--- config.mk ---
export PLATFORM = ihp-sg13g2
export DESIGN_NAME = difftest_commit_drain
export DESIGN_NICKNAME = d
export VERILOG_FILES = /design/src/rtl/difftest_commit_drain.sv
export SDC_FILE = /design/constraint.sdc
export NUM_CORES = 2
export LEC_CHECK = 0
export BUFFER_PORTS_ARGS = -buffer_cell sg13g2_buf_1
export CORE_MARGIN = 22
export CORE_UTILIZATION = 40
export DETAILED_ROUTE_END_ITERATION = 16
export GPL_ROUTABILITY_DRIVEN = 0
export HOLD_SLACK_MARGIN = 0.1
export PLACE_DENSITY_LB_ADDON = 0.08
export SLEW_MARGIN = 5
export SYNTH_ARGS = -nofsm -noshare
export SYNTH_HDL_FRONTEND = slang
export SYNTH_SLANG_ARGS = --single-unit
export TNS_END_PERCENT = 5
--- constraint.sdc ---
create_clock -name clk -period 2.3 [get_ports clk]
set_input_delay 0.46 -clock clk [delete_from_list [all_inputs] [get_ports clk]]
set_output_delay 0.46 -clock clk [all_outputs]
set_load 0.05 [all_outputs]
--- src/rtl/difftest_commit_drain.sv ---
// difftest_commit_drain: buffers commit bundles and serializes them into one record per handshake
module difftest_commit_drain #(
  parameter int CONFIG_DW = 32,
  parameter int CONFIG_P_COMMIT_WIDTH = 1,
  parameter int CONFIG_P_FIFO_DEPTH = 3,
  parameter int PC_W = 30,
  parameter int INSN_DW = 32,
  parameter int LRF_AW = 5,
  localparam int CW = 1 << CONFIG_P_COMMIT_WIDTH,
  localparam int AW = CONFIG_P_FIFO_DEPTH,
  localparam int D = 1 << CONFIG_P_FIFO_DEPTH,
  localparam int LW = CONFIG_P_COMMIT_WIDTH
) (
  input  logic                    clk,
  input  logic                    rst,
  input  logic [CW-1:0]           in_valid,
  input  logic [PC_W*CW-1:0]      in_pc,
  input  logic [INSN_DW*CW-1:0]   in_insn,
  input  logic [CW-1:0]           in_wen,
  input  logic [LRF_AW*CW-1:0]    in_wnum,
  input  logic [CONFIG_DW*CW-1:0] in_wdata,
  input  logic                    in_excp,
  input  logic [31:0]             in_excp_vect,
  input  logic                    clr_ovf,
  output logic                    out_valid,
  input  logic                    out_ready,
  output logic [PC_W-1:0]         out_pc,
  output logic [INSN_DW-1:0]      out_insn,
  output logic                    out_wen,
  output logic [LRF_AW-1:0]       out_wnum,
  output logic [CONFIG_DW-1:0]    out_wdata,
  output logic [LW-1:0]           out_lane,
  output logic                    out_last,
  output logic                    out_excp,
  output logic [31:0]             out_excp_vect,
  output logic [31:0]             out_seq,
  output logic                    ovf,
  output logic [15:0]             drop_cnt,
  output logic [AW:0]             fifo_level
);
  typedef enum logic [1:0] {EMPTY, LOAD, EMIT} state_t;
  state_t state;
  logic [AW:0] wptr, rptr, wptr_n, rptr_n;
  logic [CW-1:0] mask, low;
  logic [LW-1:0] lane;
  logic [CW-1:0] mem_mask [D];
  logic [CW-1:0] mem_wen [D];
  logic [PC_W*CW-1:0] mem_pc [D];
  logic [INSN_DW*CW-1:0] mem_insn [D];
  logic [LRF_AW*CW-1:0] mem_wnum [D];
  logic [CONFIG_DW*CW-1:0] mem_wdata [D];
  logic mem_excp [D];
  logic [31:0] mem_vect [D];
  logic [PC_W*CW-1:0] h_pc;
  logic [INSN_DW*CW-1:0] h_insn;
  logic [LRF_AW*CW-1:0] h_wnum;
  logic [CONFIG_DW*CW-1:0] h_wdata;
  logic [CW-1:0] h_wen;
  logic [AW-1:0] ra, wa;
  logic push_q, full, empty, hs, last, pop, accept, drop;
  assign ra = rptr[AW-1:0];
  assign wa = wptr[AW-1:0];
  assign push_q = |in_valid || in_excp;
  assign full = (wptr ^ rptr) == {1'b1, {AW{1'b0}}};
  assign empty = wptr == rptr;
  assign out_valid = state == EMIT;
  assign hs = out_valid && out_ready;
  assign last = mask != '0 && (mask & (mask - CW'(1))) == '0;
  assign pop = hs && last;
  assign accept = push_q && (!full || pop);
  assign drop = push_q && full && !pop;
  assign wptr_n = wptr + {{AW{1'b0}}, accept};
  assign rptr_n = rptr + {{AW{1'b0}}, pop};
  assign low = mask & (~mask + CW'(1));
  assign fifo_level = wptr - rptr;
  assign h_pc = mem_pc[ra];
  assign h_insn = mem_insn[ra];
  assign h_wnum = mem_wnum[ra];
  assign h_wdata = mem_wdata[ra];
  assign h_wen = mem_wen[ra];
  // lowest pending lane is the record currently shown
  always_comb begin
    lane = '0;
    for (int i = CW - 1; i >= 0; i--)
      if (mask[i]) lane = LW'(i);
  end
  assign out_pc = out_valid ? h_pc[lane*PC_W +: PC_W] : '0;
  assign out_insn = out_valid ? h_insn[lane*INSN_DW +: INSN_DW] : '0;
  assign out_wnum = out_valid ? h_wnum[lane*LRF_AW +: LRF_AW] : '0;
  assign out_wdata = out_valid ? h_wdata[lane*CONFIG_DW +: CONFIG_DW] : '0;
  assign out_wen = out_valid && h_wen[lane];
  assign out_lane = out_valid ? lane : '0;
  assign out_last = out_valid && last;
  assign out_excp = out_last && mem_excp[ra];
  assign out_excp_vect = out_excp ? mem_vect[ra] : '0;
  // bundle storage; exception-only bundles get a lane-0 mask with write enable suppressed
  always_ff @(posedge clk)
    if (accept) begin
      mem_mask[wa] <= |in_valid ? in_valid : CW'(1);
      mem_wen[wa] <= in_wen & in_valid;
      mem_pc[wa] <= in_pc;
      mem_insn[wa] <= in_insn;
      mem_wnum[wa] <= in_wnum;
      mem_wdata[wa] <= in_wdata;
      mem_excp[wa] <= in_excp;
      mem_vect[wa] <= in_excp_vect;
    end
  // pointers, sequence counter and serializer state machine
  always_ff @(posedge clk)
    if (!rst) begin
      state <= EMPTY;
      mask <= '0;
      wptr <= '0;
      rptr <= '0;
      out_seq <= '0;
    end else begin
      wptr <= wptr_n;
      rptr <= rptr_n;
      if (hs) out_seq <= out_seq + 32'd1;
      case (state)
        EMPTY: if (!empty) state <= LOAD;
        LOAD: begin
          mask <= mem_mask[ra];
          state <= EMIT;
        end
        default: if (hs) begin
          mask <= mask & ~low;
          if (last) state <= (wptr_n != rptr_n) ? LOAD : EMPTY;
        end
      endcase
    end
  // sticky overflow and saturating drop counter; a drop beats a concurrent clear
  always_ff @(posedge clk)
    if (!rst) begin
      ovf <= 1'b0;
      drop_cnt <= '0;
    end else begin
      ovf <= drop ? 1'b1 : clr_ovf ? 1'b0 : ovf;
      drop_cnt <= drop ? (clr_ovf ? 16'd1 : drop_cnt + {15'd0, drop_cnt != 16'hFFFF}) : clr_ovf ? 16'd0 : drop_cnt;
    end
endmodule

* After elaboration in Yosys (flattened, before gate mapping)
Memories as Yosys holds them, arrays and structs flattened. A register that Yosys moved wholly into a read port is not among the register bits. Index checks and enable logic that the tools add are counted.
Storage, ports and cells: register bits 61, RAM bits 1880, input bits 239, output and inout port bits 189, memories kept 8
Cells by class: add/sub/neg operators 7, multiply operators 2, order comparisons 1, equal/unequal tests 7, shift-type cells 4, muxes and demuxes 33, bitwise gates (word level) 8, reduce and logical (&&, ||, !) cells 23
Memory list:
- mem_insn | words 8, bits a word 64, read ports 1, clocked after Yosys merged registers in 1, wr ports 1, line 49 | logic [INSN_DW*CW-1:0] mem_insn [D];
- mem_wdata | words 8, bits a word 64, read ports 1, clocked after Yosys merged registers in 1, wr ports 1, line 51 | logic [CONFIG_DW*CW-1:0] mem_wdata [D];
- mem_pc | words 8, bits a word 60, read ports 1, clocked after Yosys merged registers in 1, wr ports 1, line 48 | logic [PC_W*CW-1:0] mem_pc [D];
- mem_vect | words 8, bits a word 32, read ports 1, clocked after Yosys merged registers in 1, wr ports 1, line 53 | logic [31:0] mem_vect [D];
- mem_wnum | words 8, bits a word 10, read ports 1, clocked after Yosys merged registers in 1, wr ports 1, line 50 | logic [LRF_AW*CW-1:0] mem_wnum [D];
- mem_mask | words 8, bits a word 2, read ports 1, clocked after Yosys merged registers in 1, wr ports 1, line 46 | logic [CW-1:0] mem_mask [D];
- +2 memories
Operators by type and width (number):
- $shiftx A64 B7 Y32 | 2
- $mux W32 | 3
- $shiftx A60 B7 Y30 | 1
- $mux W16 | 3
- $add A32 B1 Y32 const B | 1
- $mux W30 | 1
- $mux W3 | 8
- $add A16 B1 Y16 | 1
- $ne A16 B16 Y1 const B | 1
- $mux W1 | 10
- $mux W2 | 5
- $shiftx A10 B5 Y5 | 1
- $logic_and A1 B1 Y1 | 9
- $add A4 B1 Y4 | 2
- $and A2 B2 Y2 | 4
- $pmux W2 S2 | 2
- $reduce_bool A2 Y1 | 3
- $reduce_bool A3 Y1 | 2
- $mul A1 B4 Y5 const B | 1
- $mux W5 | 1
- $eq A4 B4 Y1 | 1
- $eq A4 B4 Y1 const B | 1
- $logic_not A2 Y1 | 2
- $mul A1 B3 Y4 const B | 1
- other kinds (16) | 19

* Logic depth before layout (Yosys ltp)
depth after elaboration 13, gate-level depth with buffers 12, mapped depth without buffers 6

* Least setup slack after synthesis
No wires, ideal clock.
path kind flip-flop to output port, from register state[0], to output port out_excp_vect[10], arrival 1477 ps, required time 1840 ps, setup slack 363 ps, cell stages (with the launch flop) 9, buffers on the path 3, cells stage by stage dfrbpq_1 -> buf_8 -> inv_1 -> nand2_1 -> nor2_1 -> nand2_1 -> buf_1 -> buf_1 -> nor2_1
On the way: cells in the longest elaborated chain, start to end 4
RTL lines:
- start, declared | line 42 | state_t state;
- start signal, assigned | line 128 | if (last) state <= (wptr_n != rptr_n) ? LOAD : EMPTY;
- $eq A2 B2 Y1 | line 66 | assign out_valid = state == EMIT;
- $logic_and A1 B1 Y1 | line 93 | assign out_last = out_valid && last;
- net out_last | line 33 | output logic out_last,
- $logic_and A1 B1 Y1 | line 94 | assign out_excp = out_last && mem_excp[ra];
- $mux W32 | line 95 | assign out_excp_vect = out_excp ? mem_vect[ra] : '0;
- end, declared | line 35 | output logic [31:0] out_excp_vect,
The timed path passes the listed nets, and every way through them passes these cells.

==> results_tabular.tex <==
\begin{tabular}{lr}
\hline
Metric & Value \\
\hline
\multicolumn{2}{l}{\textbf{Run status}} \\
\quad Run status & finished, violations left \\
\quad Violated checks & max-fanout violations \\
\multicolumn{2}{l}{\textbf{Synthesis}} \\
\quad Unique cell type count in the Yosys netlist & 33 \\
\quad Cell taking the most area after synthesis & sg13g2\_dfrbpq\_1 \\
\quad Netlist Area Pre-Place & 0.164 mm\^{}2 \\
\quad Synthesized instance count & 5606 \\
\quad Synth area leaders & sg13g2\_dfrbpq\_1, sg13g2\_mux2\_1, sg13g2\_mux4\_1 \\
\quad Mean Syn Cell Area & 29.3 um\^{}2 \\
\quad Sequential fraction of the synthesis area & 57.8\% \\
\quad Prevailing post-synth register cell & sg13g2\_dfrbpq\_1 \\
\quad Yosys top cell area share & 57.8\% \\
\quad Number of warnings issued by yosys & 1 \\
\quad Register bit total from synthesis & 1941 \\
\multicolumn{2}{l}{\textbf{Drt}} \\
\quad Detailed router's first-iteration violation count & 1523 \\
\quad Detail-routed net length per standard cell & 37.6 um \\
\quad Number of routed nets with antenna violations & 0 \\
\quad Post-route DRC & 0 \\
\quad Total via count after detailed routing & 48861 \\
\quad First-pass iteration count of the detailed router & 4 \\
\quad DR vias/cell & 5.82 \\
\quad Drt total wl & 316000 um \\
\multicolumn{2}{l}{\textbf{Hold path}} \\
\quad Type of the worst min-delay path & reg2reg \\
\multicolumn{2}{l}{\textbf{Setup path}} \\
\quad Startpoint types & register \\
\quad CP Cell Sequence & buf\_8, buf\_16, buf\_16, buf\_16, buf\_2, mux4\_1, mux4\_1, and2\_1, buf\_8 \\
\quad Crit path DAT & 1.82 ns \\
\quad CP Buf/Inv Count & 6 \\
\quad Slowest cell on crit path & sg13g2\_mux4\_1 \\
\quad CP required & 1.84 ns \\
\quad Critical path peak fanout & 8 \\
\quad Max incr delay on CP & 0.27 ns \\
\quad R2R Setup Slk & 0.32 ns \\
\quad Delay-heaviest family, CP & buffers and inverters \\
\quad Critical Path Most Common Cell & sg13g2\_buf\_16 \\
\quad Setup CP Type & reg2out \\
\quad Critical Path End Type & output pin \\
\multicolumn{2}{l}{\textbf{Place}} \\
\quad Final HPWL from detailed placement & 236000 um \\
\quad Number of buffers inserted by port buffering & 427 \\
\quad Dpl cells & 8031 \\
\quad Worst setup slack after placement & -0.0996 ns \\
\multicolumn{2}{l}{\textbf{STA}} \\
\quad Unrepaired setup endpoints after global routing & yes \\
\quad Final worst-path setup slack & 0.0232 ns \\
\quad Shortest clock period the worst path allows after layout & 2.28 ns \\
\quad Slew HR & 81.3\% \\
\quad Max Fclk & 439 MHz \\
\quad Pins over their fanout limit & 1 \\
\quad Final Hold Fails & 0 \\
\quad Setup violations, final & 0 \\
\quad Final worst path period share & 99.0\% \\
\quad Pin slew with the least headroom to its limit & 0.470 ns \\
\quad Hold slack final & 0.283 ns \\
\quad Max-slew violation count & 0 \\
\quad Final Skew & 0.0114 ns \\
\multicolumn{2}{l}{\textbf{Clock network}} \\
\quad Clock Sink Count & 1941 \\
\quad CTS Root Cell & sg13g2\_buf\_16 \\
\quad Clock edge transition at the registers on the reported setup and hold paths & 0.03 ns \\
\quad Clock latency at the later pin of the worst-skew pair & 0.46 ns \\
\quad H-tree levels & 6 \\
\quad CTS tree & done \\
\quad Maximum root-to-sink buffer count & 4 \\
\quad Total clock buffers created by CTS & 324 \\
\multicolumn{2}{l}{\textbf{Global route}} \\
\quad Vias in the first global route & 56227 \\
\quad Total gr overflow & 0 \\
\quad Pin count of the biggest net entering global routing & 17 \\
\quad Global-route wire length before repair & 463000 um \\
\quad Global-route total usage across every layer & 8.50\% \\
\quad Initial antenna violation count & 32 \\
\multicolumn{2}{l}{\textbf{Layout}} \\
\quad Count of placed standard cells in the final layout, fillers left out & 8401 \\
\quad Post-synthesis to final-layout area growth & 23.5\% \\
\quad Total area of sequential cells & 0.0951 mm\^{}2 \\
\quad Most common cell after layout, fill and taps aside & sg13g2\_tiehi \\
\quad Commonest cells after routing, fill and taps aside & sg13g2\_tiehi, sg13g2\_dfrbpq\_1, sg13g2\_mux2\_1, sg13g2\_mux4\_1, sg13g2\_buf\_1 \\
\quad Area of the multi-input gates & 0.0608 mm\^{}2 \\
\quad Net count of the finished layout & 8626 \\
\quad Fraction of final layout cells with drive strength greater than 1 & 13.0\% \\
\quad Filler cells & 21372 \\
\multicolumn{2}{l}{\textbf{Die}} \\
\quad Core box area & 0.409 mm\^{}2 \\
\quad Width of the die & 685 um \\
\quad Area enclosed by the die boundary & 0.470 mm\^{}2 \\
\quad I/O pin cnt & 428 \\
\quad Std-Cell Rows & 169 \\
\quad Initial standard-cell utilization of the core & 40.2\% \\
\quad Tap Count & 0 \\
\quad Die extent in y & 685 um \\
\multicolumn{2}{l}{\textbf{Pwr}} \\
\quad Worst vdd ir & 15.3 mV \\
\quad Leak Pwr & 14.6 uW \\
\quad Power per unit of standard cell area & 535 mW/mm\^{}2 \\
\quad Overall power of the completed layout & 109000 uW \\
\multicolumn{2}{l}{\textbf{Flow run}} \\
\quad Number of violations of the max-capacitance limit & 0 \\
\hline
\end{tabular}
## layout make-up
class | count | area share [%]
sequential | 1941 | 46.8
antenna | 2 | 0.00536
tie | 1941 | 6.94
multi-input combinational | 2964 | 29.9
clock buffer | 338 | 7.54
inverter | 22 | 0.0625
timing repair buffer | 1193 | 8.72
## worst reg2reg max path: stages (launching register included)
cell and delay (ns):
sg13g2_dfrbpq_1 0.27, sg13g2_nand3b_1 0.19, sg13g2_o21ai_1 0.18, sg13g2_nor2_1 0.14, sg13g2_nor4_1 0.29, sg13g2_buf_2 0.24, sg13g2_buf_4 0.16, sg13g2_buf_1 0.19
sg13g2_mux2_1 0.21
## final timing paths
check                          start                          to  cells past startpoint
max               rptr[2]$_SDFF_PN0_               out_wdata[23]                      9
min          mem_wen[0][0]$_DFFE_PP_     mem_wen[0][0]$_DFFE_PP_                      2
max reg2reg    state[1]$_SDFFE_PN0P_  mem_wdata[5][57]$_DFFE_PP_                      8
min reg2reg  mem_wen[0][0]$_DFFE_PP_     mem_wen[0][0]$_DFFE_PP_                      2
## power breakdown
part           switching (uW)  total [uW]  internal (uW)
registers                3500       63100          59600
clock network           10700       32100          21400
logic                    4520       13500           8960
total                   18800      109000          90000
## cell usage after synthesis (3+ instances only)
cell,instances
sg13g2_xnor2_1,36
sg13g2_nand2b_1,5
sg13g2_o21ai_1,41
sg13g2_nor2_1,97
sg13g2_nand2_1,42
sg13g2_buf_2,64
sg13g2_nand3_1,21
sg13g2_or2_1,5
sg13g2_nand4_1,22
sg13g2_a21oi_1,48
sg13g2_mux4_1,570
sg13g2_nor2b_1,37
sg13g2_and4_1,3
sg13g2_inv_1,22
sg13g2_nand3b_1,4
sg13g2_or3_1,8
sg13g2_and2_1,119
sg13g2_xor2_1,20
sg13g2_a221oi_1,5
sg13g2_buf_4,20
sg13g2_buf_1,377
sg13g2_nor4_1,4
sg13g2_nor3_1,8
sg13g2_dfrbpq_1,1941
sg13g2_buf_8,217
sg13g2_mux2_1,1859
## repair_timing
action | 4_1_cts | 5_1_grt
pin swaps | 26 | 35
resized for setup | 291 | 96
hold endpoints to repair | 15 | 0
cloned | 0 | 0
setup endpoints to repair | 137 | 137
setup buffers | 13 | 11
hold buffers | 6 | 0
## sequential cells by signal (all words and copies together), names as in the netlist
signal     cells
mem_wen       16
mem_insn     512
state          2
rptr           4
mem_wdata    512
mem_pc       480
drop_cnt      16
mem_wnum      80
mem_excp       8
wptr           4
out_seq       32
mem_mask      16
mask           2
mem_vect     256
ovf            1
## cells by family after synthesis
| group | Yosys count | synth area share [%] |
|---|---|---|
| DFF | 1941 | 57.8 |
| buffers and inverters | 700 | 5.38 |
| other | 1 | 0.00441 |
| AOI/OAI and AO/OA | 98 | 0.564 |
| and+or+nand+nor | 381 | 2.04 |
| xor gates and xnor gates | 56 | 0.494 |
| muxes | 2429 | 33.7 |
## per-layer routing
| layer | vias up | GRT usage [%] | routed length [um] |
|---|---|---|---|
| Metal3 | 218 | 14.8 | 148000 |
| Metal4 | 32 | 0 | 1290 |
| Metal1 | 26396 | - | - |
| Metal5 | - | 0 | 237 |
| Metal2 | 22215 | 19.5 | 166000 |
## through the flow
step	util, %	area (um^2)	setup TNS [ns]
after floorplan	-	179000	0
after global placement	45.1	185000	-20.17
after detailed placement	45.1	185000	-5.76
after CTS	49.4	202000	-18.79
after global routing	49.6	203000	-22.48
final	49.6	203000	0
(Power assumes the default switching activity.)
